**config.mk**
```make
export PLATFORM = asap7
export DESIGN_NAME = store_buffer_flat
export DESIGN_NICKNAME = d
export VERILOG_FILES = /design/src/rtl/store_buffer_pkg.sv /design/src/rtl/store_buffer_if.sv /design/src/rtl/store_buffer_match.sv /design/src/rtl/store_buffer.sv /design/src/flat_wrapper.sv
export SDC_FILE = /design/constraint.sdc
export NUM_CORES = 1
export LEC_CHECK = 0
export BUFFER_PORTS_ARGS = -buffer_cell BUFx4_ASAP7_75t_R
export CORE_UTILIZATION = 50
export CORNER = WC
export CTS_CLUSTER_DIAMETER = 50
export DETAILED_ROUTE_END_ITERATION = 16
export PLACE_DENSITY = 0.7
export SETUP_SLACK_MARGIN = 5.0
export SKIP_LAST_GASP = 1
export SYNTH_ARGS = -nofsm -noshare
export SYNTH_HDL_FRONTEND = slang
export SYNTH_HIERARCHICAL = 1
export SYNTH_MINIMUM_KEEP_SIZE = 0
export SYNTH_SLANG_ARGS = --single-unit
```
**constraint.sdc**
```tcl
# times in ps, capacitances in fF
create_clock -name clk -period 3670 [get_ports clk]
set_clock_uncertainty 5 [all_clocks]
set_input_delay 917.5 -clock clk [delete_from_list [all_inputs] [get_ports clk]]
set_output_delay 917.5 -clock clk [all_outputs]
set_load 3 [all_outputs]
```
**src/rtl/store_buffer_pkg.sv**
```systemverilog
// store_buffer_pkg: shared depth default, pointer width and buffer entry type
// for the posted-write store buffer.
package store_buffer_pkg;

   localparam int unsigned SB_DEPTH = 4;
   localparam int unsigned PTR_W    = $clog2(SB_DEPTH);

   // One buffered store: word address (byte address bits 31:2) and data.
   typedef struct packed {
      logic [29:0] waddr;
      logic [31:0] data;
   } sb_entry_t;

endpackage

```
**src/rtl/store_buffer_if.sv**
```systemverilog
// store_buffer_if: CPU data-port signals and the RAM-side master signals of
// the store buffer. The slave modport is the store buffer itself; the master
// modport is the environment (CPU plus data RAM) around it.
interface store_buffer_if;

   logic        MemRd;
   logic        MemWr;
   logic [31:0] Addr;
   logic [31:0] WrData;
   logic [31:0] RdData;
   logic        Stall;
   logic        Empty;

   logic        RamMemRd;
   logic        RamMemWr;
   logic [31:0] RamAddr;
   logic [31:0] RamWrData;
   logic [31:0] RamRdData;

   modport master (
      output MemRd, MemWr, Addr, WrData, RamRdData,
      input  RdData, Stall, Empty, RamMemRd, RamMemWr, RamAddr, RamWrData
   );

   modport slave (
      input  MemRd, MemWr, Addr, WrData, RamRdData,
      output RdData, Stall, Empty, RamMemRd, RamMemWr, RamAddr, RamWrData
   );

endinterface

```
**src/rtl/store_buffer_match.sv**
```systemverilog
// store_buffer_match: address search over the buffered stores. Reports
// whether any valid entry holds the given word address and returns the data
// of the youngest such entry.
module store_buffer_match
   import store_buffer_pkg::*;
#(
   parameter int unsigned DEPTH = SB_DEPTH,
   localparam int unsigned AW   = $clog2(DEPTH)
) (
   input  sb_entry_t [DEPTH-1:0] entries,
   input  logic      [DEPTH-1:0] valid,
   input  logic      [AW-1:0]    head,
   input  logic      [29:0]      waddr,
   output logic                  hit,
   output logic      [31:0]      data
);

   logic [AW-1:0] idx;

   // Walk entries oldest (head) to youngest; a later match overwrites an
   // earlier one, giving the same winner as a search downward from tail-1.
   always_comb begin
      hit  = 1'b0;
      data = '0;
      idx  = '0;
      for (int unsigned k = 0; k < DEPTH; k++) begin
         idx = head + AW'(k);
         if (valid[idx] && (entries[idx].waddr == waddr)) begin
            hit  = 1'b1;
            data = entries[idx].data;
         end
      end
   end

endmodule

```
**src/rtl/store_buffer.sv**
```systemverilog
// store_buffer: posted-write buffer between the CPU data port and the
// word-addressed data RAM. Stores are accepted in one cycle into a circular
// FIFO and drained in order whenever no load owns the RAM port.
// Optional feature macro: STORE_BUFFER_FWD_EN -- when defined, load hits are
// forwarded from the buffer; when undefined, a load hit stalls until the
// matching entries have drained.
module store_buffer
   import store_buffer_pkg::*;
#(
   parameter int unsigned DEPTH = SB_DEPTH
) (
   input logic           clk,
   input logic           reset,
   store_buffer_if.slave bus
);

   localparam int unsigned AW = $clog2(DEPTH);
   localparam int unsigned CW = AW + 1;

   sb_entry_t [DEPTH-1:0] entries;
   logic [AW-1:0]         head;
   logic [AW-1:0]         tail;
   logic [CW-1:0]         count;

   logic [DEPTH-1:0]      valid;
   logic [AW-1:0]         age;
   logic                  match_any;
   logic                  hit;
   logic [31:0]           hit_data;
   logic                  hit_stall;
   logic                  full_stall;
   logic                  stall;
   logic                  ram_load;
   logic                  drain_en;
   logic                  accept;

   // An entry is live when its distance from head is below the count.
   always_comb begin
      valid = '0;
      age   = '0;
      for (int unsigned i = 0; i < DEPTH; i++) begin
         age      = AW'(i) - head;
         valid[i] = ({1'b0, age} < count);
      end
   end

   store_buffer_match #(
      .DEPTH (DEPTH)
   ) u_match (
      .entries (entries),
      .valid   (valid),
      .head    (head),
      .waddr   (bus.Addr[31:2]),
      .hit     (match_any),
      .data    (hit_data)
   );

   assign hit = bus.MemRd && match_any;

`ifdef STORE_BUFFER_FWD_EN
   assign hit_stall = 1'b0;
`else
   logic unused_hit_data;
   assign hit_stall       = hit;
   assign unused_hit_data = ^hit_data;
`endif

   // Port arbitration: a RAM load wins over draining; the store is taken
   // unless the buffer is full with no drain, or a non-forwarded hit stalls.
   always_comb begin
      ram_load   = bus.MemRd && !hit;
      drain_en   = (count != '0) && !ram_load;
      full_stall = bus.MemWr && (count == CW'(DEPTH)) && !drain_en;
      stall      = hit_stall || full_stall;
      accept     = bus.MemWr && !stall;

      bus.RdData = '0;
      if (ram_load) begin
         bus.RdData = bus.RamRdData;
      end
`ifdef STORE_BUFFER_FWD_EN
      else if (hit) begin
         bus.RdData = hit_data;
      end
`endif

      bus.RamMemRd  = ram_load;
      bus.RamMemWr  = drain_en;
      bus.RamAddr   = '0;
      bus.RamWrData = '0;
      if (ram_load) begin
         bus.RamAddr = bus.Addr;
      end else if (drain_en) begin
         bus.RamAddr   = {entries[head].waddr, 2'b00};
         bus.RamWrData = entries[head].data;
      end

      bus.Stall = stall;
      bus.Empty = (count == '0);
   end

   // FIFO state: push at tail on accept, pop at head on drain; reset discards
   // every buffered store so none reaches the RAM afterwards.
   always_ff @(posedge clk or negedge reset) begin
      if (!reset) begin
         entries <= '0;
         head    <= '0;
         tail    <= '0;
         count   <= '0;
      end else begin
         if (accept) begin
            entries[tail].waddr <= bus.Addr[31:2];
            entries[tail].data  <= bus.WrData;
            tail                <= tail + 1'b1;
         end
         if (drain_en) begin
            head <= head + 1'b1;
         end
         count <= count + CW'(accept) - CW'(drain_en);
      end
   end

endmodule

```
**src/flat_wrapper.sv**
```systemverilog
// flat-port wrapper written by rule: the top's interface ports become plain ports
module store_buffer_flat import store_buffer_pkg::*;
#(
   parameter int unsigned DEPTH = SB_DEPTH
)
  (clk, reset, bus_MemRd, bus_MemWr, bus_Addr, bus_WrData, bus_RamRdData, bus_RdData, bus_Stall, bus_Empty, bus_RamMemRd, bus_RamMemWr, bus_RamAddr, bus_RamWrData);
  store_buffer_if bus_i ();
  input logic clk;
  input logic reset;
  input wire logic [$bits(bus_i.MemRd)-1:0] bus_MemRd;
  input wire logic [$bits(bus_i.MemWr)-1:0] bus_MemWr;
  input wire logic [$bits(bus_i.Addr)-1:0] bus_Addr;
  input wire logic [$bits(bus_i.WrData)-1:0] bus_WrData;
  input wire logic [$bits(bus_i.RamRdData)-1:0] bus_RamRdData;
  output wire logic [$bits(bus_i.RdData)-1:0] bus_RdData;
  output wire logic [$bits(bus_i.Stall)-1:0] bus_Stall;
  output wire logic [$bits(bus_i.Empty)-1:0] bus_Empty;
  output wire logic [$bits(bus_i.RamMemRd)-1:0] bus_RamMemRd;
  output wire logic [$bits(bus_i.RamMemWr)-1:0] bus_RamMemWr;
  output wire logic [$bits(bus_i.RamAddr)-1:0] bus_RamAddr;
  output wire logic [$bits(bus_i.RamWrData)-1:0] bus_RamWrData;
  assign bus_i.MemRd = bus_MemRd;
  assign bus_i.MemWr = bus_MemWr;
  assign bus_i.Addr = bus_Addr;
  assign bus_i.WrData = bus_WrData;
  assign bus_i.RamRdData = bus_RamRdData;
  assign bus_RdData = bus_i.RdData;
  assign bus_Stall = bus_i.Stall;
  assign bus_Empty = bus_i.Empty;
  assign bus_RamMemRd = bus_i.RamMemRd;
  assign bus_RamMemWr = bus_i.RamMemWr;
  assign bus_RamAddr = bus_i.RamAddr;
  assign bus_RamWrData = bus_i.RamWrData;
  store_buffer #(.DEPTH(DEPTH)) u_core (.clk(clk), .reset(reset), .bus(bus_i));
endmodule
```
Word level (Yosys, flattened, before mapping)
Cells that the tools add are included.
Storage, ports and cells
  logic and storage cells: 85
  input port bits: 100
  output and inout bits: 100
  bits in registers: 255
Cells by class
  multiplexer cells: 31
  equality and inequality tests: 5
  add/subtract/negate cells: 10
  reduce and logical (&&, ||, !) cells: 18
  magnitude comparators: 10
Operators with widths (number)
  $bmux 62 s2: 4
  $bwmux 248: 2
  $mux 62: 5
  $demux 62 s2: 2
  $mux 32: 6
  $eq 30x30->1: 4
  $lt 2x3->1 const B: 5
  $lt 2x3->1: 4
  $logic_and 1x1->1: 11
  $bmux 1 s2: 4
  $mux 1: 8
  $add 2x1->2 const B: 2
  $add 2x2->2 const B: 2
  $logic_not 1->1: 4
  $sub 1x2->2 const A: 2
  $sub 2x2->2 const A: 2
  $add 3x1->3: 1
  $eq 3x3->1 const B: 1
  $logic_not 3->1: 1
  $reduce_bool 3->1: 1
  $sub 3x1->3: 1
  $ge 2x1->1 const B: 1
  $logic_or 1x1->1: 1

Depth between registers and ports, before layout
Gate-level depths: netlist of the first run.
  word-level depth: 21
  gate-level depth with buffers: 24
  mapped depth without buffers: 18

Hierarchy
The synthesis of the first run kept the hierarchy.
By module, submodules not included
  store_buffer: cells an instance 1644, area each 224.153 µm², instances 1, seq. area each 96.665 µm²
  store_buffer_match: cells an instance 1807, area each 175.572 µm², instances 1, seq. area each 0.000 µm²

Worst setup path after synthesis of the first run
OpenSTA, ideal clock, no wires.
  kind: input to output
  start: input bus_Addr[22]
  end: output bus_RamWrData[23]
  arrival time: 1531.6 ps
  path slack: 1215.9 ps
  required time: 2747.5 ps
  cell stages on the path: 15
  path buffers: 5
  cells stage by stage: BUFx2 INVx1 NAND2x1 OA222x2 AND4x1 AND4x1 BUFx2 AND5x1 OR4x1 INVx1 AOI21x1 BUFx3 BUFx6f BUFx6f OA21x2
Between the ends
  word-level cells in the longest chain between the ends: 13
  elaborated cells on any way between the ends: 19
Ends and longest elaborated chain
  from (decl): line flat_wrapper.sv:12  | input wire logic [$bits(bus_i.Addr)-1:0] bus_Addr;
  $eq 30x30->1: line store_buffer_match.sv:28  | if (valid[idx] && (entries[idx].waddr == waddr)) begin
  $logic_and 1x1->1: line store_buffer_match.sv:28
  $mux 1 (3 in series): line store_buffer_match.sv:28
  $mux 1 *: line store_buffer_match.sv:28
  net u_core.match_any: line store_buffer.sv:27  | logic match_any;
  $logic_and 1x1->1 *: line store_buffer.sv:58  | assign hit = bus.MemRd && match_any;
  $logic_not 1->1 *: line store_buffer.sv:71  | ram_load = bus.MemRd && !hit;
  $logic_and 1x1->1 *: line store_buffer.sv:71
  $logic_not 1->1 *: line store_buffer.sv:72  | drain_en = (count != '0) && !ram_load;
  $logic_and 1x1->1 *: line store_buffer.sv:72
  net bus_RamMemWr: line flat_wrapper.sv:19  | output wire logic [$bits(bus_i.RamMemWr)-1:0] bus_RamMemWr;
  $mux 32 *: line store_buffer.sv:93  | end else if (drain_en) begin
  $mux 32 *: line store_buffer.sv:91  | if (ram_load) begin
  to (decl): line flat_wrapper.sv:21  | output wire logic [$bits(bus_i.RamWrData)-1:0] bus_RamWrData;
Mark *: on every way through the listed nets, which the timed path passes. The rest lies on a longest branch.

Worst setup path after layout of the first run
  start: input bus_Addr[8]
  end: output bus_RamAddr[9]
Between the ends
  word-level cells in the longest chain between the ends: 13
  elaborated cells on any way between the ends: 19
Ends and longest elaborated chain
  $eq 30x30->1: line store_buffer_match.sv:28
  $logic_and 1x1->1: line store_buffer_match.sv:28
  $mux 1 (3 in series): line store_buffer_match.sv:28
  $mux 1 *: line store_buffer_match.sv:28
  net u_core.match_any: line store_buffer.sv:27
  $logic_and 1x1->1 *: line store_buffer.sv:58
  $logic_not 1->1 *: line store_buffer.sv:71
  $logic_and 1x1->1 *: line store_buffer.sv:71
  $logic_not 1->1: line store_buffer.sv:72
  $logic_and 1x1->1: line store_buffer.sv:72
  $mux 32: line store_buffer.sv:93
  $mux 32 *: line store_buffer.sv:91
  to (decl): line flat_wrapper.sv:20  | output wire logic [$bits(bus_i.RamAddr)-1:0] bus_RamAddr;
Marks and branches as above.

==> results.json, run 1 <==
{
  "avgSynthCellArea_um2": 0.123,
  "gp_congestion": 0.698,
  "worst-path-buf-inv": 5,
  "grt_pass1_wl_um": 12900,
  "drt_iter0_markers": 1006,
  "min_period_ps": 2591,
  "core_um2": 632,
  "rsz0062_at_grt": "false",
  "irDropWorstVdd_mv": 0.592,
  "cts_buffer_depth": 3,
  "fill_cells": 3413,
  "post-cts-setup-buffers": 0,
  "crit_arrival_ps": 1669,
  "synth_area_um2": 318,
  "drc_errors": 0,
  "cpPeakStageDelay_ps": 100,
  "ctsResizeCount": 0,
  "crit_slowest_cell": "BUFx5",
  "worst_slew_pin_slew_ps": 314,
  "grt_pass1_vias": 22700,
  "vias_per_cell": 8.80,
  "firstDrtPassIters": 4,
  "yosysWarnings": 34,
  "dp_cells": 3005,
  "p_per_area_mw_per_mm2": 1660,
  "p_leak_nw": 3490,
  "rows": 93,
  "critPathKind": "input pin to primary output",
  "cts_buffers": 17,
  "whs_ps": 79.7,
  "vias": 26700,
  "wl_um": 8740,
  "cts.sinks": 255,
  "fmax_ghz": 0.386,
  "final.setup.tns_ps": 0,
  "crit_fanout": 64,
  "place_hpwl_um": 5720,
  "drv_slew": 0,
  "area_growth_pct": 6.38,
  "antenna_cells": 0,
  "die-area_um2": 741,
  "path_cells": "BUFx4 > INVx1 > AOI211x1 > OAI21x1 > AND5x1 > AND4x1 > AND2x2 > AND3x1 > OR4x1 > INVx2 > AOI21x1 > BUFx5 > AO32x1 > BUFx4",
  "grt_max_degree": 116,
  "drive_gt1_share_pct": 42.8,
  "ant_nets": 0,
  "critPathLaunchType": "input pin",
  "max_slew_margin_pct": 2.00,
  "cts_root_buf": "BUFx8",
  "holdBufCountCts": 0,
  "io_buffer_count": 199,
  "status": "finished, final reports clean",
  "die_h_um": 27.2,
  "finalNetCount": 2892,
  "hold_viol": 0,
  "tritoncts": "built",
  "path_common_cell": "BUFx4",
  "path_delay_family": "buffers and inverters",
  "min-delay-path-class": "flip-flop to flip-flop",
  "min_period_over_period_pct": 70.6,
  "gr-usage-all-layers_pct": 13.7,
  "grt-ovfl-total": 0,
  "end_kind": "primary output",
  "worstPathRequired_ps": 2748,
  "wl_per_cell_um": 2.88,
  "fp.dieW_um": 27.2,
  "syn_inst": 2592,
  "initial_utilization_pct": 50.3,
  "path_clk_slew_ps": 23,
  "num_io_pins": 200,
  "max_cap_viol_count": 0,
  "setup_viol_count_final": 0,
  "clk_latency_ps": 128,
  "finalNonFillerCells": 3034,
  "htreeDepth": 1
}
==> final cells by class <==
type                       count  area (um2)  share of cell area [%]
clock buffer                  26        6.37                    1.88
sequential                   255        96.7                    28.6
timing repair buffer         236        23.8                    7.03
clock inverter                 3       0.306                  0.0905
tie                          255        11.2                    3.30
tap                          233        6.79                    2.01
multi-input combinational   1646         176                    52.1
inverter                     380        16.8                    4.97
==> metal layers <==
metal	up-vias	track usage, %	wire length [um]
M3	2267	28.4	4370
M6	0	0	1
M1	9292	-	-
M7	-	0	0
M2	14800	32.2	2980
M5	4	2.92	322
M4	308	3.00	1080
==> placed cells by master (no fill, tap or decap), types with 11 or more instances in the layout <==
master       count
TIEHIx1        255
BUFx4          198
XNOR2x2         19
AND3x1          47
AOI211x1        12
AOI21x1         31
OAI21x1         70
NAND2x1        208
AND2x2          43
BUFx2           19
OR3x1           50
AO21x1         128
DFFASRHQNx1    255
AOI22x1         11
AND5x1          12
AND4x1          32
AO21x2         236
INVx1          374
AO221x1         14
XOR2x2          11
OA21x2          82
BUFx16f         14
AO32x1          37
NOR2x1          41
OA211x2        506
==> sequential cells by signal, indices dropped and copies added, names as in the netlist <==
signal,flops
u_core/tail,2
u_core/count,3
u_core/head,2
u_core/entries,248
==> final timing paths <==
kind	start	to	cells after the start	slack [ps]
setup reg to reg	u_core/head[1]	u_core/entries[113]	17	1961
max in group asynchronous	reset	u_core/entries[36]	2	2617
hold reg to reg	u_core/entries[207]	u_core/entries[207]	1	80
min in group asynchronous	reset	u_core/entries[51]	1	789
setup / recovery	bus_Addr[8]	bus_RamAddr[9]	14	1079
hold / removal	u_core/entries[207]	u_core/entries[207]	1	80
==> power breakdown <==
part / switching [mW] / total (mW) / internal [mW] / leakage (nW)
clock: 0.0240 / 0.0526 / 0.0285 / 140
sequential: 0.0169 / 0.123 / 0.106 / 579
combinational: 0.198 / 0.387 / 0.186 / 2770
total: 0.239 / 0.563 / 0.320 / 3490
==> metrics by stage <==
stage	utilization (%)	cell area (um2)	total power, mW	worst slack [ps]
2_1_floorplan	-	329	0.466	1281
4_1_cts	53.5	338	0.558	1097
6_report	53.5	338	0.563	1079
5_1_grt	53.5	338	0.581	1063
3_5_place_dp	52.5	332	0.505	1099
3_3_place_gp	52.5	332	0.502	1119
Note: power is estimated with default switching activity, not from simulation.
==> run 2, diff against run 1 <==
Clock period 3670 ps to 2640 ps, I/O delays scaled along.
==> results.json, run 2 (synthesized netlist as in run 1, its figures left out) <==
{
  "initial_utilization_pct": 50.3,
  "cts_root_buf": "BUFx8",
  "path_delay_family": "buffers and inverters",
  "fp.dieW_um": 27.2,
  "path_cells": "INVx4 > BUFx5 > BUFx6f > NAND2x1 > OA211x2 > OR3x1 > AND5x1 > AND4x1 > AND2x2 > AND3x1 > OR4x1 > INVx2 > AOI21x1 > BUFx5 > AO32x1 > BUFx4",
  "p_leak_nw": 3480,
  "worstPathRequired_ps": 1975,
  "rsz0062_at_grt": "false",
  "fmax_ghz": 0.479,
  "io_buffer_count": 199,
  "holdBufCountCts": 0,
  "multi_input_area_um2": 176,
  "grt_max_degree": 110,
  "critPathLaunchType": "flip-flop",
  "fill_cells": 3410,
  "path_clk_slew_ps": 23,
  "min-delay-path-class": "flip-flop to flip-flop",
  "drive_gt1_share_pct": 42.8,
  "finalNetCount": 2892,
  "cts_buffer_depth": 3,
  "drt_iter0_markers": 1022,
  "ctsResizeCount": 0,
  "final_common_cell": "OA211x2",
  "core_um2": 632,
  "max_slew_margin_pct": 4.93,
  "min_to": "u_core/entries[69]",
  "rows": 93,
  "crit_arrival_ps": 1422,
  "cpPeakStageDelay_ps": 139,
  "antenna_cells": 0,
  "top_regs": "u_core/entries: 248 flops, u_core/count: 3 flops",
  "firstDrtPassIters": 7,
  "whs_ps": 78.9,
  "status": "finished, final reports clean",
  "grt-ovfl-total": 0,
  "min_period_over_period_pct": 79.1,
  "grt_pass1_vias": 22500,
  "worst_slew_pin_slew_ps": 304,
  "wl_um": 8660,
  "hold_viol": 0,
  "num_io_pins": 200,
  "clk_latency_ps": 130,
  "min_path_cells": 1,
  "max_cap_viol_count": 0,
  "regArea_um2": 96.7,
  "cts.sinks": 255,
  "htreeDepth": 1,
  "reg2reg_from": "u_core/head[1]",
  "gr-usage-all-layers_pct": 13.5,
  "tritoncts": "built",
  "ff2ff_path_depth": 15,
  "setup_viol_count_final": 0,
  "vias": 26500,
  "p_per_area_mw_per_mm2": 2300,
  "grt_pass1_wl_um": 12800,
  "gp_congestion": 0.687,
  "ant_nets": 0,
  "p_total_mw": 0.778,
  "wl_per_cell_um": 2.85,
  "place_hpwl_um": 5650,
  "final.setup.tns_ps": 0,
  "top_register": "u_core/entries",
  "worst-path-buf-inv": 6,
  "min_period_ps": 2087,
  "path_common_cell": "BUFx5",
  "drv_slew": 0,
  "final_cell_area_um2": 338,
  "placed_cell_area_um2": 332,
  "area_growth_pct": 6.30,
  "r2r_slack_ps": 1068,
  "finish.utilization_pct": 53.5,
  "drc_errors": 0,
  "crit_fanout": 109,
  "post-cts-setup-buffers": 0,
  "vias_per_cell": 8.75,
  "end_kind": "primary output",
  "cts_buffers": 17,
  "irDropWorstVdd_mv": 0.893,
  "layout_common_cells": "OA211x2, INVx1, DFFASRHQNx1, TIEHIx1, AO21x2",
  "min_from": "u_core/entries[69]",
  "crit_slowest_cell": "BUFx5",
  "rr_endpoint": "u_core/entries[51]",
  "largest_reg_flops": 248,
  "critPathKind": "flip-flop to primary output",
  "die-area_um2": 741,
  "die_h_um": 27.2
}
[run 2: worst max path at each step]
stage | endpoint | from | cells past startpoint | slack [ps]
2_1_floorplan | bus_RamWrData[23] | bus_Addr[22] | 15 | 766
3_3_place_gp | bus_RamAddr[22] | bus_Addr[8] | 14 | 604
3_5_place_dp | bus_RamAddr[24] | bus_Addr[8] | 14 | 589
4_1_cts | bus_RamAddr[24] | u_core/head[1] | 16 | 585
5_1_grt | bus_RamAddr[9] | u_core/head[1] | 16 | 523
6_report | bus_RamAddr[8] | u_core/head[1] | 16 | 553
[run 2: area by class of cell]
class | count | share of cell area (%)
clock buffer | 24 | 1.77
clock inverter | 4 | 0.108
inverter | 380 | 4.98
multi-input combinational | 1646 | 52.2
sequential | 255 | 28.6
tap | 233 | 2.01
tie | 255 | 3.30
timing repair buffer | 236 | 7.05
[run 2: metal layers]
layer / vias to the layer above / wire length (um) / part of all wire [%] / GRT usage [%]
M1: 9291 / - / - / -
M4: 281 / 1140 / 13 / 3.67
M5: 4 / 288 / 3.3 / 2.57
M6: 0 / 2 / 0.023 / 0
M2: 14800 / 2910 / 34 / 31.5
M7: - / 0 / 0 / 0
M3: 2205 / 4320 / 50 / 28.1
[run 2: worst register-to-register path: cells and delay by family, from the launching register on]
kind	cells	stage delay, ps
compound gates	5	477
xor+xnor	1	55
buf+inv	5	636
flops	1	111
simple gates	4	256
[run 2: where the power goes]
group	switching [mW]	internal [mW]	total [mW]
sequential	0.0224	0.147	0.170
combinational	0.275	0.259	0.537
clock	0.0337	0.0374	0.0712
total	0.332	0.443	0.778
[run 2: per-stage QoR]
step                      cells  setup WS [ps]
after global routing       3033            523
after floorplan            2846            766
after CTS                  3033            585
after global placement     3005            604
after detailed placement   3005            589
final                      3033            553
==> run 3, diff against run 2 <==
Settings changed: ABC_AREA set to 1.
Clock period 2640 ps to 1965 ps, I/O delays scaled along.
==> results.json, run 3 <==
{
  "min_from": "u_core/entries[33]",
  "clk_latency_ps": 136,
  "final.setup.tns_ps": 0,
  "p_total_mw": 1.28,
  "drc_errors": 0,
  "wl_m3_um": 4280,
  "top_register": "u_core/entries",
  "place_hpwl_um": 6110,
  "htreeDepth": 1,
  "min_period_over_period_pct": 93.3,
  "largest_reg_flops": 248,
  "holdBufCountCts": 0,
  "ff2ff_path_depth": 22,
  "path_clk_slew_ps": 24,
  "tritoncts": "built",
  "die-area_um2": 817,
  "wl_per_cell_um": 2.34,
  "crit_arrival_ps": 1337,
  "drv_slew": 0,
  "initial_utilization_pct": 50.4,
  "wl_um": 8270,
  "drt-m2-wl_um": 3080,
  "max_slew_margin_pct": 11.5,
  "rows": 98,
  "critPathKind": "flip-flop to primary output",
  "min_period_ps": 1834,
  "finalNetCount": 3375,
  "drt_iter0_markers": 397,
  "reg2reg_from": "u_core/head[0]",
  "drive_gt1_share_pct": 15.7,
  "fp.dieW_um": 28.6,
  "grt_pass1_vias": 23600,
  "area_growth_pct": 7.50,
  "avgSynthCellArea_um2": 0.119,
  "multi_input_area_um2": 214,
  "p_per_area_mw_per_mm2": 3360,
  "cts_buffers": 18,
  "vias_per_cell": 7.36,
  "io_buffer_count": 199,
  "fin_ws_ps": 131,
  "irDropWorstVdd_mv": 1.75,
  "gp_congestion": 0.620,
  "syn_inst": 2971,
  "critPathLaunchType": "flip-flop",
  "fill_cells": 3820,
  "wl_m4_um": 680,
  "grt_pass1_wl_um": 12800,
  "max_cap_viol_count": 0,
  "yosysWarnings": 34,
  "grt_max_degree": 75,
  "gr-usage-all-layers_pct": 12.0,
  "end_kind": "primary output",
  "rsz0062_at_grt": "false",
  "num_io_pins": 200,
  "regArea_um2": 96.7,
  "whs_ps": 76.3,
  "worst_slew_pin_slew_ps": 283,
  "cts_buffer_depth": 3,
  "cts.sinks": 255,
  "post-cts-setup-buffers": 0,
  "min_path_cells": 1,
  "antenna_cells": 0,
  "hold_viol": 0,
  "ctsResizeCount": 0,
  "dp_worst_setup_slack_ps": 293,
  "worstPathRequired_ps": 1469,
  "grt-ovfl-total": 0,
  "cts_root_buf": "BUFx8",
  "setup_viol_count_final": 0,
  "synth_area_um2": 353,
  "r2r_slack_ps": 392,
  "min-delay-path-class": "flip-flop to flip-flop",
  "status": "finished, final reports clean",
  "firstDrtPassIters": 4,
  "final_cell_area_um2": 380,
  "rr_endpoint": "u_core/entries[113]",
  "core_um2": 702,
  "fmax_ghz": 0.545,
  "ant_nets": 0,
  "p_leak_nw": 3540,
  "final_common_cell": "NAND2x1",
  "vias": 26000,
  "min_to": "u_core/entries[33]",
  "highest_layer": "M5",
  "top_regs": "u_core/entries: 248 flops, u_core/count: 3 flops",
  "layout_common_cells": "NAND2x1, OAI21x1, INVx1",
  "crit_fanout": 69,
  "placed_cell_area_um2": 372,
  "die_h_um": 28.6
}
==> run 3: layout make-up <==
| cell class | count | area share [%] |
|---|---|---|
| well taps | 246 | 1.89 |
| flip-flops and latches | 255 | 25.4 |
| clock inverters | 4 | 0.246 |
| tie cells | 255 | 2.94 |
| repair buffers | 236 | 6.38 |
| inverters | 423 | 4.96 |
| multi-input cells | 2085 | 56.4 |
| clock buffers | 26 | 1.71 |
==> run 3: metal layers <==
metal  GRT usage [%]  vias to the layer above
M1                 -                     9781
M2              28.1                    14600
M3              25.7                     1395
M4              2.13                      196
M5              2.12                        0
M6                 0                        0
M7                 0                        -
==> run 3: worst max path at each step <==
stage / from / end / slack (ps) / cells past startpoint
6_report: u_core/head[0] / bus_RamAddr[5] / 131 / 21
5_1_grt: u_core/head[0] / bus_RamAddr[5] / 89 / 21
4_1_cts: u_core/head[0] / bus_RamAddr[5] / 145 / 21
3_5_place_dp: u_core/head[0] / bus_RamAddr[5] / 293 / 21
3_3_place_gp: bus_Addr[11] / bus_RamAddr[5] / 300 / 19
2_1_floorplan: bus_Addr[3] / bus_RamAddr[10] / 396 / 19
==> run 3: worst max-delay path: stages (launching register included) <==
cell and delay [ps]:
DFFASRHQNx1 109, INVx4 95, BUFx5 143, BUFx2 135, NAND2x1 43, NAND2x1 40
NOR2x1 23, AO21x1 42, XOR2x2 51, NOR2x1 16, NAND2x1 28, NOR2x1 30
NAND2x2 23, NOR2x2 15, OR3x1 59, INVx3 16, AND2x2 38, NOR2x1 30
INVx3 55, BUFx6f 72, OAI22x1 27, BUFx4 54
==> run 3: through the flow <==
stage / std cells / util [%]
final: 3530 / 54.1
after global routing: 3530 / 54.1
after CTS: 3530 / 54.1
after detailed placement: 3500 / 53.1
after global placement: 3500 / 53.1
after floorplan: 3225 / -
==> run 3: power by group <==
part           total [mW]  internal, mW  switching [mW]
registers           0.260         0.209          0.0503
logic               0.912         0.351           0.559
clock network       0.104        0.0558          0.0477
total                1.28         0.616           0.657
